Note: the PDK is modified. The flow below ran on ASAP7 with modified .lib files, in which the cells' delays, pin capacitances and power were randomly rescaled. The results are therefore not those of the original ASAP7. The other PDK files (.lef, .gds, wire RC) are unchanged.

==> config.mk <==
export PLATFORM = asap7
export DESIGN_NAME = dmux8way_sched_flat
export DESIGN_NICKNAME = d
export VERILOG_FILES = /design/src/rtl/dmux8way_sched_if.sv /design/src/rtl/dmux8way_sched.sv /design/src/flat_wrapper.sv
export SDC_FILE = /design/constraint.sdc
export NUM_CORES = 1
export LEC_CHECK = 0
export BUFFER_PORTS_ARGS = -buffer_cell BUFx2_ASAP7_75t_R
export CAP_MARGIN = 10
export CORE_MARGIN = 1
export CORE_UTILIZATION = 50
export CORNER = TC
export CTS_BUF_LIST = BUFx16f_ASAP7_75t_R
export CTS_CLUSTER_DIAMETER = 10
export CTS_CLUSTER_SIZE = 10
export DETAILED_ROUTE_END_ITERATION = 8
export PLACE_DENSITY = 0.75
export SKIP_CTS_REPAIR_TIMING = 1
export SYNTH_ARGS = -nofsm -noshare
export SYNTH_HDL_FRONTEND = slang
export SYNTH_SLANG_ARGS = --single-unit
export TC_NLDM_LIB_FILES = /design/modified/asap7sc7p5t_AO_RVT_TT_nldm_211120.lib /design/modified/asap7sc7p5t_INVBUF_RVT_TT_nldm_220122.lib /design/modified/asap7sc7p5t_OA_RVT_TT_nldm_211120.lib /design/modified/asap7sc7p5t_SIMPLE_RVT_TT_nldm_211120.lib /design/modified/asap7sc7p5t_SEQ_RVT_TT_nldm_220123.lib
==> constraint.sdc <==
# times in ps, capacitances in fF
create_clock -name clk -period 430 [get_ports clk]
set_input_delay 21.5 -clock clk [delete_from_list [all_inputs] [get_ports clk]]
set_output_delay 21.5 -clock clk [all_outputs]
set_load 10 [all_outputs]
==> src/rtl/dmux8way_sched_if.sv <==
// Handshake bundle for dmux8way_sched.
//   Producer side : in_valid, in_data -> in_ready
//   Consumer side : out_data, out_valid[7:0] -> out_ready[7:0]
// Modports:
//   slave  - the sequencer itself (accepts the input stream, drives the channels)
//   master - the environment (producer and the eight sinks)
interface dmux8way_sched_if #(
  parameter int DW = 8
);
  logic          in_valid;
  logic [DW-1:0] in_data;
  logic          in_ready;
  logic [DW-1:0] out_data;
  logic [7:0]    out_valid;
  logic [7:0]    out_ready;

  modport slave (
    input  in_valid, in_data, out_ready,
    output in_ready, out_data, out_valid
  );

  modport master (
    output in_valid, in_data, out_ready,
    input  in_ready, out_data, out_valid
  );
endinterface

==> src/rtl/dmux8way_sched.sv <==
// dmux8way_sched: distributes a single valid/ready word stream to eight
// consumer channels through a one-entry registered output stage.
// Channel order is round-robin with BURST words per turn, or a fixed select.
// Ports:
//   clk, rst_n    - clock, asynchronous active-low reset
//   bus (slave)   - in_valid/in_data/in_ready, out_data/out_valid[7:0]/out_ready[7:0]
//   cfg_mode      - 0 = round-robin, 1 = fixed select
//   cfg_sel       - target channel in fixed mode
//   cfg_mask      - channel enable mask
//   cur_sel       - channel of the held / most recently loaded word
//   busy          - output buffer holds a word
module dmux8way_sched #(
  parameter int DW    = 8,
  parameter int BURST = 4
) (
  input  logic                 clk,
  input  logic                 rst_n,
  dmux8way_sched_if.slave      bus,
  input  logic                 cfg_mode,
  input  logic [2:0]           cfg_sel,
  input  logic [7:0]           cfg_mask,
  output logic [2:0]           cur_sel,
  output logic                 busy
);

  typedef enum logic {EMPTY, FULL} state_t;

  state_t        state_reg;
  logic [DW-1:0] out_data_reg;
  logic [7:0]    out_valid_reg;
  logic [2:0]    cur_sel_reg;
  logic [4:0]    burst_left_reg;
  logic          busy_reg;

  logic       eligible;
  logic       rel_fire;
  logic       in_ready_w;
  logic       load;
  logic [2:0] rr_next;
  logic       rr_found;
  logic [2:0] sel_next;
  logic [4:0] burst_next;
  logic [7:0] sel_onehot;

  always_comb begin
    eligible   = cfg_mode ? cfg_mask[cfg_sel] : (cfg_mask != 8'h00);
    rel_fire   = (state_reg == FULL) && bus.out_ready[cur_sel_reg];
    // Refill in the same cycle as a release keeps one word per cycle.
    in_ready_w = eligible && ((state_reg == EMPTY) || rel_fire);
    load       = bus.in_valid && in_ready_w;
  end

  // Next enabled channel strictly after cur_sel, wrapping. The k=8 step lands
  // back on cur_sel so a lone enabled channel re-selects itself. From the
  // reset value 7 the search naturally starts at channel 0.
  always_comb begin
    rr_next  = cur_sel_reg;
    rr_found = 1'b0;
    for (int k = 1; k <= 8; k++) begin
      if (!rr_found && cfg_mask[3'(cur_sel_reg + 3'(k))]) begin
        rr_next  = 3'(cur_sel_reg + 3'(k));
        rr_found = 1'b1;
      end
    end
  end

  always_comb begin
    if (cfg_mode) begin
      // burst_left cleared so that returning to round-robin advances at once
      sel_next   = cfg_sel;
      burst_next = 5'd0;
    end else if ((burst_left_reg != 5'd0) && cfg_mask[cur_sel_reg]) begin
      sel_next   = cur_sel_reg;
      burst_next = burst_left_reg - 5'd1;
    end else begin
      sel_next   = rr_next;
      burst_next = 5'(BURST - 1);
    end
  end

  generate
    for (genvar gi = 0; gi < 8; gi++) begin : g_onehot
      assign sel_onehot[gi] = (sel_next == 3'(gi));
    end
  endgenerate

  always_ff @(posedge clk or negedge rst_n) begin
    if (!rst_n) begin
      state_reg      <= EMPTY;
      out_data_reg   <= '0;
      out_valid_reg  <= 8'h00;
      cur_sel_reg    <= 3'd7;
      burst_left_reg <= 5'd0;
      busy_reg       <= 1'b0;
    end else if (load) begin
      state_reg      <= FULL;
      out_data_reg   <= bus.in_data;
      out_valid_reg  <= sel_onehot;
      cur_sel_reg    <= sel_next;
      burst_left_reg <= burst_next;
      busy_reg       <= 1'b1;
    end else if (rel_fire) begin
      // out_data and cur_sel keep their last values after a drain
      state_reg     <= EMPTY;
      out_valid_reg <= 8'h00;
      busy_reg      <= 1'b0;
    end
  end

  assign bus.in_ready  = in_ready_w;
  assign bus.out_data  = out_data_reg;
  assign bus.out_valid = out_valid_reg;
  assign cur_sel       = cur_sel_reg;
  assign busy          = busy_reg;

endmodule

==> src/flat_wrapper.sv <==
// flat-port wrapper written by rule: the top's interface ports become plain ports
module dmux8way_sched_flat 
#(
  parameter int DW    = 8,
  parameter int BURST = 4
)
  (clk, rst_n, cfg_mode, cfg_sel, cfg_mask, cur_sel, busy, bus_in_valid, bus_in_data, bus_out_ready, bus_in_ready, bus_out_data, bus_out_valid);
  dmux8way_sched_if #(.DW(DW)) bus_i ();
  input  logic clk;
  input  logic rst_n;
  input  logic cfg_mode;
  input  logic [2:0] cfg_sel;
  input  logic [7:0] cfg_mask;
  output logic [2:0] cur_sel;
  output logic busy;
  input wire logic [$bits(bus_i.in_valid)-1:0] bus_in_valid;
  input wire logic [$bits(bus_i.in_data)-1:0] bus_in_data;
  input wire logic [$bits(bus_i.out_ready)-1:0] bus_out_ready;
  output wire logic [$bits(bus_i.in_ready)-1:0] bus_in_ready;
  output wire logic [$bits(bus_i.out_data)-1:0] bus_out_data;
  output wire logic [$bits(bus_i.out_valid)-1:0] bus_out_valid;
  assign bus_i.in_valid = bus_in_valid;
  assign bus_i.in_data = bus_in_data;
  assign bus_i.out_ready = bus_out_ready;
  assign bus_in_ready = bus_i.in_ready;
  assign bus_out_data = bus_i.out_data;
  assign bus_out_valid = bus_i.out_valid;
  dmux8way_sched #(.DW(DW), .BURST(BURST)) u_core (.clk(clk), .rst_n(rst_n), .bus(bus_i), .cfg_mode(cfg_mode), .cfg_sel(cfg_sel), .cfg_mask(cfg_mask), .cur_sel(cur_sel), .busy(busy));
endmodule
==> asap7_excerpts/config.mk <==
# Excerpt of asap7/config.mk
# The design's config.mk overrides what is set with ?=.
export DONT_USE_CELLS          = *x1p*_ASAP7* *xp*_ASAP7*
export DONT_USE_CELLS          += SDF* ICG*
export MIN_ROUTING_LAYER       ?= M2
export MIN_CLK_ROUTING_LAYER   ?= M4
export MAX_ROUTING_LAYER       ?= M7
==> asap7_excerpts/tech.lef <==
# Excerpt of asap7/lef/asap7_tech_1x_201209.lef
LAYER M2
  TYPE ROUTING ;
  DIRECTION HORIZONTAL ;
  WIDTH 0.018 ;
  PITCH 0.045 0.036 ;
END M2
LAYER M3
  TYPE ROUTING ;
  DIRECTION VERTICAL ;
  PITCH 0.036 ;
  WIDTH 0.018 ;
END M3
LAYER M4
  TYPE ROUTING ;
  DIRECTION HORIZONTAL ;
  PITCH 0.048 ;
  WIDTH 0.024 ;
END M4
LAYER M5
  TYPE ROUTING ;
  DIRECTION VERTICAL ;
  PITCH 0.048 ;
  WIDTH 0.024 ;
END M5
LAYER M6
  TYPE ROUTING ;
  DIRECTION HORIZONTAL ;
  PITCH 0.064 ;
  WIDTH 0.032 ;
END M6
LAYER M7
  TYPE ROUTING ;
  DIRECTION VERTICAL ;
  PITCH 0.064 ;
  WIDTH 0.032 ;
  TYPE ROUTING ;
  DIRECTION VERTICAL ;
END M7
# Excerpt of asap7/lef/asap7sc7p5t_28_R_1x_220121a.lef
SITE asap7sc7p5t
  CLASS CORE ;
  SIZE 0.054 BY 0.270 ;
END asap7sc7p5t
==> asap7_excerpts/setRC.tcl <==
# Excerpt of asap7/setRC.tcl
# Resistance in kohm and capacitance in fF, per um of wire. Final timing uses extracted values instead.
set_layer_rc -layer M2 -resistance 4.62311E-02 -capacitance 1.84542E-01
set_layer_rc -layer M3 -resistance 3.63251E-02 -capacitance 1.53955E-01
set_layer_rc -layer M4 -resistance 2.03083E-02 -capacitance 1.89434E-01
set_layer_rc -layer M5 -resistance 1.93005E-02 -capacitance 1.71593E-01
set_layer_rc -layer M6 -resistance 1.18619E-02 -capacitance 1.76146E-01
set_layer_rc -layer M7 -resistance 1.25311E-02 -capacitance 1.47030E-01
set_wire_rc -signal -resistance 3.23151E-02 -capacitance 1.73323E-01
set_wire_rc -clock -resistance 5.13971E-02 -capacitance 1.44549E-01
==> asap7_excerpts/modified/cells.lib <==
/* modified .lib (not the original values) */
/* Excerpt of the modified library that the flow read. It holds, for a selection of cell families,
   the type with the most total area after synthesis of the first run. Some cells of the worst setup
   path after synthesis of the first run are included. Some of that path's arcs have their delay
   table, with only the index points near the path's slews and loads. Of an arc's conditions, only
   those that set its delay on the path are kept. The other tables are samples, cut to their first
   index points. All files have the units and conditions of the first. Everything else is left out.
   */
/* /design/modified/asap7sc7p5t_AO_RVT_TT_nldm_211120.lib (modified) */
library (asap7sc7p5t_AO_RVT_TT_nldm_211120) {
  delay_model : table_lookup;
  capacitive_load_unit (1,ff);
  leakage_power_unit : "1pW";
  time_unit : "1ps";
  voltage_unit : "1V";
  nom_voltage : 0.7;
  lu_table_template (delay_template_7x7_x1) {
    variable_1 : input_net_transition;
    variable_2 : total_output_net_capacitance;
  }
  cell (AO21x1_ASAP7_75t_R) {
    area : 0.08748;
    leakage_power () {
      value : 172.293;
    }
    pin (Y) {
      direction : output;
      function : "(A1 * A2) + (B)";
    }
    pin (A1) {
      direction : input;
      capacitance : 0.745074;
      rise_capacitance : 0.745074;
      fall_capacitance : 0.733622;
    }
    pin (A2) {
      direction : input;
      capacitance : 0.763827;
      rise_capacitance : 0.763827;
      fall_capacitance : 0.763277;
    }
    pin (B) {
      direction : input;
      capacitance : 0.764788;
      rise_capacitance : 0.756443;
      fall_capacitance : 0.764788;
    }
  }
  cell (AO32x2_ASAP7_75t_R) {
    area : 0.13122;
    pin (Y) {
      direction : output;
      function : "(A1 * A2 * A3) + (B1 * B2)";
      timing () {
        related_pin : "A2";
        timing_sense : positive_unate;
        timing_type : combinational;
        when : "(A1 * A3 * !B1 * !B2)";
        cell_rise (delay_template_7x7_x1) {
          index_1 ("5, 10, 20");
          index_2 ("1.44, 2.88, 5.76");
          values ( \
            "21.9012, 25.1726, 30.6486", \
            "22.8851, 26.1691, 31.6472", \
            "24.7744, 28.0587, 33.5268" \
          );
        }
      }
    }
    pin (A1) {
      direction : input;
      capacitance : 0.681255;
      rise_capacitance : 0.675265;
      fall_capacitance : 0.681255;
    }
    pin (A2) {
      direction : input;
      capacitance : 0.558319;
      rise_capacitance : 0.558319;
      fall_capacitance : 0.553975;
    }
    pin (A3) {
      direction : input;
      capacitance : 0.621753;
      rise_capacitance : 0.621753;
      fall_capacitance : 0.617189;
    }
    pin (B1) {
      direction : input;
      capacitance : 0.595582;
      rise_capacitance : 0.595582;
      fall_capacitance : 0.595528;
    }
    pin (B2) {
      direction : input;
      capacitance : 0.537801;
      rise_capacitance : 0.537801;
      fall_capacitance : 0.530939;
    }
  }
}
/* /design/modified/asap7sc7p5t_INVBUF_RVT_TT_nldm_220122.lib (modified) */
library (asap7sc7p5t_INVBUF_RVT_TT_nldm_211120) {
  lu_table_template (delay_template_7x7_x1) {
    variable_1 : input_net_transition;
    variable_2 : total_output_net_capacitance;
  }
  cell (BUFx6f_ASAP7_75t_R) {
    area : 0.1458;
    leakage_power () {
      value : 564.795;
    }
    pin (Y) {
      direction : output;
      function : "A";
      timing () {
        related_pin : "A";
        timing_sense : positive_unate;
        timing_type : combinational;
        cell_rise (delay_template_7x7_x1) {
          index_1 ("10, 20, 40");
          index_2 ("5.76, 11.52, 23.04");
          values ( \
            "22.9804, 28.1759, 37.8708", \
            "27.0013, 32.1752, 41.8614", \
            "33.1727, 38.4034, 48.138" \
          );
        }
      }
    }
    pin (A) {
      direction : input;
      capacitance : 1.40736;
      rise_capacitance : 1.40598;
      fall_capacitance : 1.40736;
    }
  }
  cell (INVx1_ASAP7_75t_R) {
    area : 0.04374;
    leakage_power () {
      value : 61.3906;
    }
    pin (Y) {
      direction : output;
      function : "!A";
      timing () {
        related_pin : "A";
        timing_sense : negative_unate;
        timing_type : combinational;
        cell_rise (delay_template_7x7_x1) {
          index_1 ("10, 20, 40, 80");
          index_2 ("1.44, 2.88, 5.76");
          values ( \
            "10.1058, 15.0622, 25.0021", \
            "13.2837, 18.4132, 28.238", \
            "18.0078, 24.5654, 34.7669", \
            "24.4673, 33.7044, 47.2581" \
          );
        }
      }
    }
    pin (A) {
      direction : input;
      capacitance : 0.712917;
      rise_capacitance : 0.712917;
      fall_capacitance : 0.712594;
    }
  }
}
/* /design/modified/asap7sc7p5t_OA_RVT_TT_nldm_211120.lib (modified) */
library (asap7sc7p5t_OA_RVT_TT_nldm_211120) {
  lu_table_template (delay_template_7x7_x1) {
    variable_1 : input_net_transition;
    variable_2 : total_output_net_capacitance;
  }
  power_lut_template (power_template_7x7_x1) {
    variable_1 : input_transition_time;
    variable_2 : total_output_net_capacitance;
  }
  cell (OA211x2_ASAP7_75t_R) {
    area : 0.11664;
    leakage_power () {
      value : 156.862;
    }
    pin (Y) {
      direction : output;
      function : "(A1 * B * C) + (A2 * B * C)";
      internal_power () {
        related_pin : "C";
        when : "(!A1 * A2 * B)";
        rise_power (power_template_7x7_x1) {
          index_1 ("5, 10, 20");
          index_2 ("1.44, 2.88, 5.76");
          values ( \
            "0.291922, 0.30151, 0.313762", \
            "0.288864, 0.298669, 0.311762", \
            "0.286686, 0.295739, 0.308045" \
          );
        }
      }
    }
    pin (A1) {
      direction : input;
      capacitance : 0.644281;
      rise_capacitance : 0.637722;
      fall_capacitance : 0.644281;
    }
    pin (A2) {
      direction : input;
      capacitance : 0.682319;
      rise_capacitance : 0.681979;
      fall_capacitance : 0.682319;
    }
    pin (B) {
      direction : input;
      capacitance : 0.519832;
      rise_capacitance : 0.519832;
      fall_capacitance : 0.511565;
    }
    pin (C) {
      direction : input;
      capacitance : 0.533879;
      rise_capacitance : 0.533879;
      fall_capacitance : 0.52253;
    }
  }
  cell (OA21x2_ASAP7_75t_R) {
    area : 0.10206;
    pin (Y) {
      direction : output;
      function : "(A1 * B) + (A2 * B)";
      timing () {
        related_pin : "A2";
        timing_sense : positive_unate;
        timing_type : combinational;
        cell_rise (delay_template_7x7_x1) {
          index_1 ("20, 40");
          index_2 ("1.44, 2.88");
          values ( \
            "22.3225, 25.6221", \
            "27.1075, 30.4523" \
          );
        }
      }
    }
    pin (A1) {
      direction : input;
      capacitance : 0.732183;
      rise_capacitance : 0.722231;
      fall_capacitance : 0.732183;
    }
    pin (A2) {
      direction : input;
      capacitance : 0.772056;
      rise_capacitance : 0.77078;
      fall_capacitance : 0.772056;
    }
    pin (B) {
      direction : input;
      capacitance : 0.755903;
      rise_capacitance : 0.755903;
      fall_capacitance : 0.745947;
    }
  }
}
/* /design/modified/asap7sc7p5t_SIMPLE_RVT_TT_nldm_211120.lib (modified) */
library (asap7sc7p5t_SIMPLE_RVT_TT_nldm_211120) {
  lu_table_template (delay_template_7x7_x1) {
    variable_1 : input_net_transition;
    variable_2 : total_output_net_capacitance;
  }
  power_lut_template (power_template_7x7_x1) {
    variable_1 : input_transition_time;
    variable_2 : total_output_net_capacitance;
  }
  cell (AND2x2_ASAP7_75t_R) {
    area : 0.08748;
    leakage_power () {
      value : 284.593;
    }
    pin (Y) {
      direction : output;
      function : "(A * B)";
    }
    pin (A) {
      direction : input;
      capacitance : 0.45916;
      rise_capacitance : 0.45916;
      fall_capacitance : 0.446598;
    }
    pin (B) {
      direction : input;
      capacitance : 0.500006;
      rise_capacitance : 0.499724;
      fall_capacitance : 0.500006;
    }
  }
  cell (AND4x1_ASAP7_75t_R) {
    area : 0.10206;
    pin (Y) {
      direction : output;
      function : "(A * B * C * D)";
      timing () {
        related_pin : "B";
        timing_sense : positive_unate;
        timing_type : combinational;
        cell_rise (delay_template_7x7_x1) {
          index_1 ("10, 20");
          index_2 ("0.72, 1.44");
          values ( \
            "37.7837, 43.1852", \
            "40.6197, 46.0082" \
          );
        }
      }
    }
    pin (A) {
      direction : input;
      capacitance : 0.564889;
      rise_capacitance : 0.56379;
      fall_capacitance : 0.564889;
    }
    pin (B) {
      direction : input;
      capacitance : 0.524895;
      rise_capacitance : 0.524895;
      fall_capacitance : 0.514111;
    }
    pin (C) {
      direction : input;
      capacitance : 0.521839;
      rise_capacitance : 0.521839;
      fall_capacitance : 0.509285;
    }
    pin (D) {
      direction : input;
      capacitance : 0.53939;
      rise_capacitance : 0.53939;
      fall_capacitance : 0.527062;
    }
  }
  cell (NAND2x1_ASAP7_75t_R) {
    area : 0.08748;
    leakage_power () {
      value : 114.957;
    }
    pin (Y) {
      direction : output;
      function : "(!A) + (!B)";
      timing () {
        related_pin : "A";
        timing_sense : negative_unate;
        timing_type : combinational;
        cell_rise (delay_template_7x7_x1) {
          index_1 ("5, 10");
          index_2 ("0.72, 1.44, 2.88");
          values ( \
            "8.30168, 10.673, 15.2982", \
            "9.674, 12.1232, 16.733" \
          );
        }
      }
      internal_power () {
        related_pin : "B";
        rise_power (power_template_7x7_x1) {
          index_1 ("5, 10");
          index_2 ("0.72, 1.44");
          values ( \
            "0.273392, 0.284267", \
            "0.262636, 0.271157" \
          );
        }
      }
    }
    pin (A) {
      direction : input;
      capacitance : 0.950576;
      rise_capacitance : 0.950576;
      fall_capacitance : 0.915812;
    }
    pin (B) {
      direction : input;
      capacitance : 0.950718;
      rise_capacitance : 0.949289;
      fall_capacitance : 0.950718;
    }
  }
  cell (NOR3x1_ASAP7_75t_R) {
    area : 0.16038;
    leakage_power () {
      value : 142.403;
    }
    pin (Y) {
      direction : output;
      function : "(!A * !B * !C)";
      timing () {
        related_pin : "A";
        timing_sense : negative_unate;
        timing_type : combinational;
        cell_rise (delay_template_7x7_x1) {
          index_1 ("5, 10, 20");
          index_2 ("0.72, 1.44");
          values ( \
            "8.88845, 11.7866", \
            "10.1948, 13.1733", \
            "12.5197, 15.945" \
          );
        }
      }
    }
    pin (A) {
      direction : input;
      capacitance : 1.75007;
      rise_capacitance : 1.75007;
      fall_capacitance : 1.74597;
    }
    pin (B) {
      direction : input;
      capacitance : 1.70002;
      rise_capacitance : 1.63187;
      fall_capacitance : 1.70002;
    }
    pin (C) {
      direction : input;
      capacitance : 1.64282;
      rise_capacitance : 1.56747;
      fall_capacitance : 1.64282;
    }
  }
  cell (OR3x1_ASAP7_75t_R) {
    area : 0.08748;
    leakage_power () {
      value : 189.67;
    }
    pin (Y) {
      direction : output;
      function : "(A) + (B) + (C)";
    }
    pin (A) {
      direction : input;
      capacitance : 0.703896;
      rise_capacitance : 0.703896;
      fall_capacitance : 0.7014;
    }
    pin (B) {
      direction : input;
      capacitance : 0.658144;
      rise_capacitance : 0.644674;
      fall_capacitance : 0.658144;
    }
    pin (C) {
      direction : input;
      capacitance : 0.658484;
      rise_capacitance : 0.643758;
      fall_capacitance : 0.658484;
    }
  }
  cell (OR3x2_ASAP7_75t_R) {
    area : 0.10206;
    pin (Y) {
      direction : output;
      function : "(A) + (B) + (C)";
      timing () {
        related_pin : "B";
        timing_sense : positive_unate;
        timing_type : combinational;
        cell_rise (delay_template_7x7_x1) {
          index_1 ("10, 20");
          index_2 ("1.44, 2.88, 5.76");
          values ( \
            "15.5111, 18.3718, 23.6325", \
            "18.4101, 21.2549, 26.513" \
          );
        }
      }
    }
    pin (A) {
      direction : input;
      capacitance : 0.703837;
      rise_capacitance : 0.703837;
      fall_capacitance : 0.702953;
    }
    pin (B) {
      direction : input;
      capacitance : 0.655823;
      rise_capacitance : 0.642292;
      fall_capacitance : 0.655823;
    }
    pin (C) {
      direction : input;
      capacitance : 0.690759;
      rise_capacitance : 0.676985;
      fall_capacitance : 0.690759;
    }
  }
  cell (TIEHIx1_ASAP7_75t_R) {
    area : 0.04374;
    leakage_power () {
      value : 0.868065;
    }
    pin (H) {
      direction : output;
      function : "1";
    }
  }
  cell (XNOR2x1_ASAP7_75t_R) {
    area : 0.17496;
    leakage_power () {
      value : 399.639;
    }
    pin (Y) {
      direction : output;
      function : "(A * B) + (!A * !B)";
      timing () {
        related_pin : "B";
        timing_sense : positive_unate;
        timing_type : combinational;
        when : "A";
        cell_rise (delay_template_7x7_x1) {
          index_1 ("10, 20");
          index_2 ("0.72, 1.44, 2.88");
          values ( \
            "25.6387, 28.2362, 32.675", \
            "28.536, 31.0719, 35.5239" \
          );
        }
      }
    }
    pin (A) {
      direction : input;
      capacitance : 1.67152;
      rise_capacitance : 1.635;
      fall_capacitance : 1.67152;
    }
    pin (B) {
      direction : input;
      capacitance : 1.66799;
      rise_capacitance : 1.65598;
      fall_capacitance : 1.66799;
    }
  }
}
/* /design/modified/asap7sc7p5t_SEQ_RVT_TT_nldm_220123.lib (modified) */
library (asap7sc7p5t_SEQ_RVT_TT_nldm_220123) {
  lu_table_template (delay_template_7x7) {
    variable_1 : input_net_transition;
    variable_2 : total_output_net_capacitance;
  }
  power_lut_template (passive_power_template_7x1) {
    variable_1 : input_transition_time;
  }
  cell (DFFASRHQNx1_ASAP7_75t_R) {
    area : 0.37908;
    leakage_power () {
      value : 302.983;
    }
    pin (QN) {
      direction : output;
      function : "IQN";
      timing () {
        related_pin : "CLK";
        timing_sense : non_unate;
        timing_type : rising_edge;
        cell_fall (delay_template_7x7) {
          index_1 ("5, 10");
          index_2 ("1.44, 2.88, 5.76");
          values ( \
            "45.3437, 52.4286, 62.9033", \
            "46.6892, 53.7774, 64.2521" \
          );
        }
      }
    }
    pin (CLK) {
      direction : input;
      capacitance : 0.555479;
      rise_capacitance : 0.555479;
      fall_capacitance : 0.553315;
      internal_power () {
        when : "(!D * !RESETN * !SETN * !QN)";
        rise_power (passive_power_template_7x1) {
          index_1 ("5, 10, 20");
          values ( \
            "0.365809, 0.361828, 0.355142" \
          );
        }
      }
    }
    pin (D) {
      direction : input;
      capacitance : 0.674015;
      rise_capacitance : 0.674015;
      fall_capacitance : 0.670506;
    }
    pin (RESETN) {
      direction : input;
      capacitance : 0.887748;
      rise_capacitance : 0.887748;
      fall_capacitance : 0.884789;
    }
    pin (SETN) {
      direction : input;
      capacitance : 1.29534;
      rise_capacitance : 1.29269;
      fall_capacitance : 1.29534;
    }
    ff (IQN,IQNN) {
      clear : "!SETN";
      clocked_on : "CLK";
      next_state : "!D";
      preset : "!RESETN";
    }
  }
}
(results with the modified .lib)
# After elaboration in Yosys (flattened, before gate mapping)
# Cells that the tools add are included.
# totals
elab_cells	97
input_bits	31
output_inout_bits	21
register_bits	25
# classes
add_sub_neg	8
n_mux	44
n_bitwise	1
magnitude_cmp	9
n_eq_ne	7
n_reduce_logical	23
# op_table
cell	n
$lt A3 B4 Y1 const B	9
$bmux W1 S3	10
$mux W3	10
$mux W1	20
$mux W8	2
$add A3 B3 Y3 const B	4
$eq A3 B3 Y1 const B	4
$logic_and A1 B1 Y1	11
$mux W5	2
$reduce_bool A8 Y1	1
$logic_not A1 Y1	7
$add A3 B2 Y3 const B	2
$eq A3 B2 Y1 const B	2
$reduce_bool A5 Y1	1
$sub A5 B1 Y5 const B	1
$add A3 B1 Y3 const B	1
$eq A3 B1 Y1 const B	1
$logic_not A3 Y1	1
$reduce_bool A2 Y1	1
$logic_or A1 B1 Y1	1
$not A1 Y1	1

# Longest topological paths before layout
# Gate-level depths: netlist of the first run.
# depth
word_depth	29
ltp_mapped	13
depth_no_buf	9

# Worst setup path after synthesis of the first run
# No wires, ideal clock.
# synth_timing
path_kind	reg2reg
from	reg u_core.cur_sel_reg[0] (netlist: u_core.cur_sel[0])
to	reg u_core.out_valid_reg[4] (netlist: u_core.bus.out_valid[4])
required_time_ps	414.3
slack_ps	14.9
path_buffers	2
t_arrival_ps	399.4
synth_period_minus_slack_ps	415.1
setup_time_ps	15.7
path_stages_with_launch	12
path_cell_list	DFFASRHQNx1 > INVx1 > BUFx6f > OA211x2 > OR3x2 > AND4x1 > BUFx6f > AND4x1 > OA31x2 > XNOR2x1 > OA21x2 > AO32x2
# synth_between
elab_chain_cells	29
elab_cells_between_ends	64
classes_between	add/sub (7); eq/ne (1); mux (36); reduce/logical (20)
# synth_rtl
element	line_no	rtl
from (decl)	dmux8way_sched.sv:31	logic [2:0] cur_sel_reg;
from (signal assigned)	dmux8way_sched.sv:99	cur_sel_reg <= sel_next;
$add A3 B1 Y3	dmux8way_sched.sv:60, dmux8way_sched.sv:61	
$bmux W1 S3	dmux8way_sched.sv:60	if (!rr_found && cfg_mask[3'(cur_sel_reg + 3'(k))]) begin
$mux W1 (not written as such)	dmux8way_sched.sv:60	
$mux W1	dmux8way_sched.sv:60	
$logic_not A1 Y1	dmux8way_sched.sv:60	
$logic_and A1 B1 Y1	dmux8way_sched.sv:60	
$mux W1	dmux8way_sched.sv:60	
$logic_not A1 Y1	dmux8way_sched.sv:60	
(+13 left out)	-	
$mux W1	dmux8way_sched.sv:60	
$logic_not A1 Y1	dmux8way_sched.sv:60	
$logic_and A1 B1 Y1	dmux8way_sched.sv:60	
$mux W3	dmux8way_sched.sv:60	
$mux W3	dmux8way_sched.sv:72	end else if ((burst_left_reg != 5'd0) && cfg_mask[cur_sel_reg]) begin
$mux W3	dmux8way_sched.sv:68	if (cfg_mode) begin
$eq A3 B3 Y1	dmux8way_sched.sv:83	assign sel_onehot[gi] = (sel_next == 3'(gi));
$mux W8	dmux8way_sched.sv:95	end else if (load) begin
to (signal assigned)	dmux8way_sched.sv:98	out_valid_reg <= sel_onehot;
to (decl)	dmux8way_sched.sv:30	logic [7:0] out_valid_reg;
# Several ways; a longest one is shown, not always the timed one. The select of a mux whose other input is x is not followed.
# A chain may end at the register's enable or synchronous reset.

# Worst setup path after layout of the first run
# layout_timing
from	reg u_core.cur_sel_reg[1] (netlist: u_core.cur_sel[1])
to	reg u_core.out_valid_reg[6] (netlist: u_core.bus.out_valid[6])
# Same word-level chain as after synthesis.

# The excerpt's cells in the synthesized netlist of the first run
# synth_cell_usage
cell_type	n	total_area_um2
DFFASRHQNx1	25	9.477
OA211x2	26	3.033
NAND2x1	25	2.187
OR3x1	18	1.575
INVx1	34	1.487
AND2x2	15	1.312
AO21x1	15	1.312
NOR3x1	5	0.802
BUFx6f	5	0.729
OA21x2	7	0.714
AND4x1	6	0.612
AO32x2	4	0.525
XNOR2x1	3	0.525
OR3x2	3	0.306
TIEHIx1	1	0.044
types not in the excerpt (28)	67	8.573
all cells	259	33.213

# Worst setup path after synthesis of the first run, arc by arc
# No wires, ideal clock.
# synth_path_start
path_kind	reg2reg
launch_clock_arrival_ps	0.0
# synth_path_arcs
cell_type	arc	edge_in_out	input_transition_ps	load_cap_fF	cell_delay_ps
DFFASRHQNx1	CLK -> QN	rise -> fall	0.0	4.54	57.1
INVx1	A -> Y	fall -> rise	38.0	3.01	24.4
BUFx6f	A -> Y	rise -> rise	29.9	16.96	39.9
OA211x2	C -> Y	rise -> rise	35.9	2.92	32.9
OR3x2	B -> Y	rise -> rise	18.7	2.00	19.1
AND4x1	B -> Y	rise -> rise	11.6	1.41	43.4
BUFx6f	A -> Y	rise -> rise	26.9	7.11	30.3
AND4x1	A -> Y	rise -> rise	18.4	1.15	41.9
OA31x2	A2 -> Y	rise -> rise	24.6	1.66	28.9
XNOR2x1	B -> Y	rise -> rise	13.3	2.03	31.0
OA21x2	A2 -> Y	rise -> rise	36.4	2.36	28.4
AO32x2	A2 -> Y	rise -> rise	15.1	0.67	22.1
# synth_path_end
t_arrival_ps	399.4
required_time_ps	414.3
slack_ps	14.9

(results with the modified .lib)
==> flow_summary_export.csv, run 1 <==
group,metric,value,unit
yosys,yosys-top-cells-area,"DFFASRHQNx1 29%, OA211x2 9.1%, NAND2x1 6.6%",
sta,max_slew_margin,49.3,%
yosys,ys_warn_count,1,
die,dieWidth,10.2,µm
finish,final_cell_mix,"51 x BUFx2, 33 x INVx1, 26 x OA211x2",
place,place.gp.congestion,0.516,
hold_path,min-delay-path-class,"input port to asynchronous set/reset pin",
power_and_ir_drop,swShare,45.2,%
power_and_ir_drop,p_leak,0.0406,µW
power_and_ir_drop,p_sw,521,µW
power_and_ir_drop,clkPwrFrac,9.7,%
critical_path,reg2reg_from,"u_core.cur_sel[1]$_DFFE_PN1P_",
clocking,cts_buffers,3,
detailed_routing,ant_nets,0,
yosys,async_flop_share,100,%
die,die_y,10.2,µm
flow_run,cap_violations,0,
finish,layout_commonest_cell,"BUFx2",
critical_path,rr_worst_depth,11,
global_route,grt_pass1_vias,2423,
yosys,synth_top_cell_area_share,28.5,%
yosys,avgSynthCellArea,0.128,µm²
critical_path,regToRegSetupSlack,-2,ps
clocking,clkSinkCount,25,
clocking,cts_tree,"built",
sta,hold_viol_final,0,
die,die_area,103,µm²
critical_path,startpoint,"u_core.cur_sel[1]$_DFFE_PN1P_",
sta,fmax,2320,MHz
place,place_area,39.1,µm²
yosys,synth_cell_types,43,
detailed_routing,vias,2734,
sta,slew_violations,0,
finish,stdcell_count,404,
power_and_ir_drop,finalPower,1150,µW
outcome,violations,"negative setup slack",
detailed_routing,routed.top_layer,"M5",
finish,drive_gt1_share,44.8,%
die,rows,29,
finish,antenna_cells,0,
sta,finClkSkew,2.62,ps
detailed_routing,drt_iter0_drc,69,
critical_path,cp-endpoint,"u_core.bus.out_valid[6]$_DFFE_PN0P_",
detailed_routing,viasPerCell,6.77,
finish,fillCellCount,379,
clocking,htreeDepth,1,
outcome,status,"finished with violations",
detailed_routing,wl_m4,79,µm
place,dp_hpwl,566,µm
power_and_ir_drop,p_int,633,µW
place,dp_slack,-8.10,ps
finish,design_area,41.2,µm²
finish,nets,378,
sta,post-route-worst-setup-slack,-1.73,ps
sta,finalCritPeriodShare,100,%
critical_path,r2r_end,"u_core.bus.out_valid[6]$_DFFE_PN0P_",
yosys,netlist_area,33.2,µm²
sta,post-route-min-period,432,ps
global_route,globalRouteTotalUtil,8.43,%
detailed_routing,routed_wl,720,µm
finish,syn2layout_area_growth,24.2,%
finish,fin_util,65.0,%
place,placed_cells,390,
power_and_ir_drop,p_comb_share,75.6,%
clocking,insertion_delay,47,ps
sta,worst_slew_pin_slew,162,ps
critical_path,crit_path_end_kind,"register",
global_route,grt_start_max_net_pins,26,
place,io_buffers,51,
die,core_area,63.4,µm²
clocking,clockRootBuffer,"BUFx16f",
yosys,synthCells,259,
detailed_routing,wl_per_cell,1.78,µm
sta,rsz0062_at_grt,"true",
critical_path,critPathArrivalTime,466,ps
global_route,grt_pass1_wl,1.12,mm
yosys,synth-seq-area-share,28.5,%
detailed_routing,wl_m3,361,µm
critical_path,cp.required,464,ps
power_and_ir_drop,ir_drop,5.21,mV
detailed_routing,wl_m2,264,µm
detailed_routing,drt_pass1_iterations,4,
yosys,synth_flop_cell,"DFFASRHQNx1",
critical_path,crit_type,"register to register",
yosys,ys_ff_latch,25,
critical_path,worst_setup_path_start_kind,"register",
critical_path,worstPathMaxFanout,6,
power_and_ir_drop,p_per_area,28000,mW/mm²
die,ioPinCount,52,
power_and_ir_drop,seq_power_share,14.7,%
global_route,grt-ovfl-total,0,
clocking,cts_buffer_depth,2,
die,start_util,52.4,%
sta,finalSetupViolations,4,
yosys,yosysTopAreaCell,"DFFASRHQNx1",
detailed_routing,drc_errors,0,
clocking,path_clk_slew,16,ps
cell families after synthesis:
family                    Yosys count  synth area share, %
DFF                                25                 28.5
other                               1                0.132
buffers and inverters              50                 10.2
AOI/OAI and AO/OA                  84                 30.9
and+or+nand+nor                    93                 27.2
xor gates and xnor gates            6                 3.03
per-stage QoR:
stage	hold slack (ps)	TNS, ps
finish	14.8	-5.02
global route	17.7	-36.8
CTS	15.9	-96.9
detailed placement	45.4	-62.4
global placement	43.1	-29.7
floorplan	0.699	0
synthesized netlist by cell type (6+ instances only):
library cell,count
DFFASRHQNx1,25
AND2x2,15
OA21x2,7
AO21x1,15
OR3x1,18
AND3x1,8
AOI21x1,7
INVx1,34
AND4x1,6
BUFx2,6
NAND2x1,25
OA211x2,26
worst max-delay path, stage by stage (launching register included):
cell and delay (ps):
DFFASRHQNx1 69, BUFx3 39, OR2x6 25, XNOR2x2 39, OR3x1 19, AND4x2 59, BUFx3 37, AO21x1 19
OA31x2 25, XNOR2x1 32, OA21x2 31, AO32x2 23
worst min-delay path by stage:
stage,start,to,slack [ps],depth (start not counted)
finish,rst_n,u_core.bus.out_data[2]$_DFFE_PN0P_,15,1
global placement,u_core.burst_left_reg[4]$_DFFE_PN0P_,u_core.burst_left_reg[4]$_DFFE_PN0P_,43,1
floorplan,rst_n,u_core.cur_sel[0]$_DFFE_PN1P_,0.7,0
CTS,rst_n,u_core.bus.out_data[2]$_DFFE_PN0P_,16,1
detailed placement,u_core.burst_left_reg[4]$_DFFE_PN0P_,u_core.burst_left_reg[4]$_DFFE_PN0P_,45,1
global route,rst_n,u_core.bus.out_data[2]$_DFFE_PN0P_,18,1
layer usage:
layer	up-vias	GRT usage, %
M7	-	0
M2	1485	19.2
M5	0	1.44
M6	0	0
M3	164	17.3
M4	16	2.80
M1	1069	-
cell type report:
cell class | instances | area, µm² | area share [%]
inverter | 36 | 1.62 | 3.92
tie | 25 | 1.09 | 2.65
clock buffer | 4 | 1.28 | 3.11
sequential | 25 | 9.48 | 23.0
tap | 58 | 1.69 | 4.10
multi-input combinational | 183 | 20.3 | 49.3
timing repair buffer | 73 | 5.76 | 14.0
power by group through the flow:
stage               clock network [µW]  registers (µW)  logic, µW
floorplan                            0             163        765
global placement                     0             175        832
detailed placement                   0             176        834
CTS                                112             174        837
global route                       114             171        899
finish                             111             170        873
(Power assumes the default switching activity.)
==> inputs of run 2 (changes only) <==
--- a/config.mk
+++ b/config.mk
@@ -7,7 +7,7 @@
 export LEC_CHECK = 0
 export BUFFER_PORTS_ARGS = -buffer_cell BUFx2_ASAP7_75t_R
 export CAP_MARGIN = 10
-export CORE_MARGIN = 1
+export CORE_MARGIN = 2
 export CORE_UTILIZATION = 50
 export CORNER = TC
 export CTS_BUF_LIST = BUFx16f_ASAP7_75t_R
(results with the modified .lib)
==> flow_summary_export.csv, run 2 (synthesized netlist as in run 1, its figures left out) <==
group,metric,value,unit
sta,rsz0062_at_grt,"true",
detailed_routing,drc_errors,0,
place,place.gp.congestion,0.533,
place,dp_hpwl,616,µm
clocking,cts_tree,"built",
sta,fmax,2330,MHz
clocking,clkSinkCount,25,
die,rows,29,
finish,final_cell_mix,"51 x BUFx2, 34 x INVx1, 26 x OA211x2",
power_and_ir_drop,ir_drop,5.49,mV
die,ioPinCount,52,
sta,finalSetupViolations,0,
critical_path,crit_type,"register to register",
die,start_util,52.7,%
critical_path,worst_setup_path_start_kind,"register",
finish,layout_commonest_cell,"BUFx2",
power_and_ir_drop,p_leak,0.0395,µW
clocking,cts_buffers,3,
sta,post-route-worst-setup-slack,0.485,ps
global_route,globalRouteTotalUtil,5.94,%
detailed_routing,drt_iter0_drc,94,
clocking,path_clk_slew,15,ps
global_route,grt_start_max_net_pins,26,
sta,hold_viol_final,0,
finish,fin_util,64.5,%
detailed_routing,viasPerCell,6.87,
hold_path,min-delay-path-class,"input port to asynchronous set/reset pin",
finish,nets,373,
global_route,grt_pass1_wl,1.18,mm
critical_path,crit_chain,"BUFx3, OR2x6, XNOR2x2, OR3x1, AND4x2, AND4x1, OA31x2, XNOR2x1, OA21x2, AO32x2",
sta,worst_slew_pin_slew,162,ps
detailed_routing,vias,2741,
power_and_ir_drop,p_per_area,27700,mW/mm²
critical_path,critPathMaxStageDelay,69,ps
critical_path,cp.required,464,ps
place,io_buffers,51,
detailed_routing,wl_per_cell,1.88,µm
critical_path,crit_buf_inv,1,
finish,syn2layout_area_growth,22.4,%
place,dp_slack,-4.77,ps
clocking,cts_buffer_depth,2,
clocking,htreeDepth,1,
outcome,status,"completed",
finish,drive_gt1_share,43.7,%
die,die_y,12.2,µm
sta,finalCritPeriodShare,99.9,%
critical_path,crit_family,"simple AND/OR/NAND/NOR gates",
critical_path,worstPathMaxFanout,6,
detailed_routing,ant_nets,0,
die,die_area,148,µm²
sta,post-route-min-period,430,ps
global_route,grt-ovfl-total,0,
clocking,insertion_delay,47,ps
sta,max_slew_margin,49.3,%
detailed_routing,drt_pass1_iterations,4,
clocking,clockRootBuffer,"BUFx16f",
critical_path,critPathArrivalTime,463,ps
power_and_ir_drop,finalPower,1130,µW
critical_path,crit_slowest_cell,"DFFASRHQNx1",
detailed_routing,routed_wl,749,µm
sta,slew_violations,0,
flow_run,cap_violations,0,
global_route,grt_pass1_vias,2456,
critical_path,crit_path_end_kind,"register",
sta,finClkSkew,2.34,ps
die,core_area,63.0,µm²
die,dieWidth,12.2,µm
finish,antenna_cells,0,
## run 2: cell count changes in the layout (fill, tap and decap cells not counted), sizes merged
cell | before | now
BUF | 77 | 71
INV | 36 | 37
## run 2: path summary, 6_finish.rpt
| check | slack, ps | cells after the start | from | end |
|---|---|---|---|---|
| setup / recovery | 0.5 | 10 | u_core.cur_sel[1]$_DFFE_PN1P_ | u_core.bus.out_valid[6]$_DFFE_PN0P_ |
| hold / removal | 13 | 1 | rst_n | u_core.bus.out_data[0]$_DFFE_PN0P_ |
| setup reg to reg | 0.5 | 10 | u_core.cur_sel[1]$_DFFE_PN1P_ | u_core.bus.out_valid[6]$_DFFE_PN0P_ |
| hold reg to reg | 43 | 1 | u_core.burst_left_reg[4]$_DFFE_PN0P_ | u_core.burst_left_reg[4]$_DFFE_PN0P_ |
| max in group asynchronous | 353 | 1 | rst_n | u_core.cur_sel[1]$_DFFE_PN1P_ |
| min in group clk | 21 | 3 | bus_in_data[4] | u_core.bus.out_data[4]$_DFFE_PN0P_ |
## run 2: final cells by class
| cell class | count | area (µm²) |
|---|---|---|
| inverters | 36 | 1.60 |
| clock inverters | 1 | 0.0583 |
| well taps | 58 | 1.69 |
| clock buffers | 3 | 0.962 |
| fillers | 357 | 22.4 |
| tie cells | 25 | 1.09 |
| repair buffers | 68 | 5.44 |
| multi-input cells | 183 | 20.3 |
| flip-flops and latches | 25 | 9.48 |
## run 2: per-stage QoR
step | instances | instance area [µm²] | hold WS (ps) | setup TNS, ps
after detailed placement | 392 | 39.3 | 43.8 | -21.2
after floorplan | 283 | 34.3 | 0.699 | 0
after global placement | 392 | 39.3 | 43.2 | -4.96
after global routing | 399 | 40.6 | 15.1 | -19.8
final | 399 | 40.6 | 12.6 | 0
after CTS | 396 | 40.3 | 14.6 | -29.0
## run 2: report_power, final
part / switching, µW / internal (µW) / total [µW]
sequential: 26.5 / 143 / 170
combinational: 463 / 403 / 866
clock: 28.7 / 61.8 / 90.5
total: 518 / 607 / 1130
## run 2: routing by layer
metal	vias to the layer above	track usage, %	share of wire, %	routed length (µm)
M1	1059	-	-	-
M2	1475	12.8	37	274
M3	185	11.8	47	350
M4	22	2.94	14	102
M5	0	1.34	2.8	21
M6	0	0	0	0
M7	-	0	0	0
==> inputs of run 3 (changes only) <==
--- a/config.mk
+++ b/config.mk
@@ -15,6 +15,7 @@
 export CTS_CLUSTER_SIZE = 10
 export DETAILED_ROUTE_END_ITERATION = 8
 export PLACE_DENSITY = 0.75
+export SETUP_SLACK_MARGIN = 40.0
 export SKIP_CTS_REPAIR_TIMING = 1
 export SYNTH_ARGS = -nofsm -noshare
 export SYNTH_HDL_FRONTEND = slang
(results with the modified .lib)
==> flow_summary_export.csv, run 3 (synthesized netlist as in run 1, its figures left out) <==
group,metric,value,unit
power_and_ir_drop,p_leak,0.0400,µW
die,start_util,52.7,%
detailed_routing,viasPerCell,6.99,
clocking,cts_tree,"built",
place,dp_slack,8.54,ps
finish,drive_gt1_share,44.2,%
detailed_routing,drc_errors,0,
finish,final_cell_mix,"52 x BUFx2, 33 x INVx1, 26 x OA211x2",
finish,stdcell_count,400,
detailed_routing,drt_iter0_drc,113,
critical_path,regToRegSetupSlack,11,ps
sta,worst_slew_pin_slew,161,ps
sta,fmax,2390,MHz
clocking,cts_buffer_depth,2,
global_route,grt_pass1_vias,2523,
place,dp_hpwl,633,µm
critical_path,reg2reg_from,"u_core.cur_sel[1]$_DFFE_PN1P_",
sta,finClkSkew,2.91,ps
place,placed_cells,389,
sta,hold_ws,15.7,ps
sta,hold_viol_final,0,
global_route,globalRouteTotalUtil,6.33,%
sta,finalCritPeriodShare,97.5,%
finish,layout_commonest_cell,"BUFx2",
clocking,htreeDepth,1,
detailed_routing,drt_pass1_iterations,4,
power_and_ir_drop,p_per_area,28500,mW/mm²
detailed_routing,routed_wl,784,µm
place,place.gp.congestion,0.542,
sta,max_slew_margin,49.7,%
detailed_routing,vias,2794,
global_route,grt-ovfl-total,0,
global_route,grt_pass1_wl,1.25,mm
power_and_ir_drop,ir_drop,6.48,mV
clocking,cts_buffers,3,
place,io_buffers,51,
die,ioPinCount,52,
clocking,path_clk_slew,16,ps
global_route,grt_start_max_net_pins,26,
sta,finalSetupViolations,0,
finish,fin_util,64.9,%
finish,syn2layout_area_growth,23.1,%
die,die_y,12.2,µm
finish,nets,374,
die,rows,29,
die,die_area,148,µm²
clocking,clockRootBuffer,"BUFx16f",
detailed_routing,wl_per_cell,1.96,µm
sta,rsz0062_at_grt,"true",
clocking,clkSinkCount,25,
die,dieWidth,12.2,µm
sta,fin_setup_tns,0,ps
critical_path,r2r_end,"u_core.bus.out_valid[4]$_DFFE_PN0P_",
die,core_area,63.0,µm²
critical_path,cp.required,463,ps
sta,slew_violations,0,
sta,post-route-worst-setup-slack,10.8,ps
critical_path,worstPathMaxFanout,6,
sta,post-route-min-period,419,ps
critical_path,rr_worst_depth,10,
outcome,status,"completed",
clocking,insertion_delay,47,ps
critical_path,crit_type,"register to register",
flow_run,cap_violations,0,
hold_path,min-delay-path-class,"input port to asynchronous set/reset pin",
critical_path,critPathArrivalTime,452,ps
detailed_routing,ant_nets,0,
finish,antenna_cells,0,
critical_path,worst_setup_path_start_kind,"register",
critical_path,crit_path_end_kind,"register",
[run 3: cell count changes in the layout (fill, tap and decap cells not counted)]
cell / change
BUFx16f: +1
BUFx2: +1
BUFx3: +2
BUFx6f: -2
INVx1: -1
INVx2: -1
INVx3: +1
[run 3: worst max-delay path by stage]
stage          slack, ps                     startpoint                                   to  cells after the start
2_1_floorplan         22  u_core.cur_sel[1]$_DFFE_PN1P_  u_core.bus.out_valid[2]$_DFFE_PN0P_                     12
3_3_place_gp          12  u_core.cur_sel[1]$_DFFE_PN1P_  u_core.bus.out_valid[2]$_DFFE_PN0P_                     10
3_5_place_dp           9  u_core.cur_sel[1]$_DFFE_PN1P_  u_core.bus.out_valid[4]$_DFFE_PN0P_                     10
4_1_cts                5  u_core.cur_sel[1]$_DFFE_PN1P_  u_core.bus.out_valid[2]$_DFFE_PN0P_                     10
5_1_grt                1  u_core.cur_sel[1]$_DFFE_PN1P_  u_core.bus.out_valid[6]$_DFFE_PN0P_                     10
6_report              11  u_core.cur_sel[1]$_DFFE_PN1P_  u_core.bus.out_valid[4]$_DFFE_PN0P_                     10
[run 3: critical path, cell delays in order (launching register included)]
cell and delay (ps):
DFFASRHQNx1 61, BUFx6f 35, AND2x4 28, XNOR2x2 41, OR3x1 19, AND4x2 55, AND4x1 49, OA31x2 29
XNOR2x1 32, OA21x2 30, AO32x2 23
[run 3: metrics by stage]
stage	power [µW]	area, µm²
finish	1170	40.9
global route	1200	40.9
CTS	1120	40.3
detailed placement	1010	39.0
global placement	1010	39.0
floorplan	931	34.4
[run 3: report_power, final]
group / switching, µW / internal [µW]
logic: 471 / 415
registers: 25.0 / 143
clock network: 30.9 / 80.8
total: 527 / 639
[run 3: area by class of cell]
cell class              instances  area (µm²)
clock buffers                   4        1.28
repair buffers                 69        5.39
tie cells                      25        1.09
inverters                      36        1.63
fillers                       353        22.1
multi-input cells             183        20.3
flip-flops and latches         25        9.48
well taps                      58        1.69
[run 3: per-layer routing]
| layer | track usage (%) | routed length (µm) |
|---|---|---|
| M5 | 1.70 | 29 |
| M4 | 2.88 | 115 |
| M7 | 0 | 0 |
| M6 | 0 | 0 |
| M2 | 13.8 | 272 |
| M3 | 12.4 | 366 |
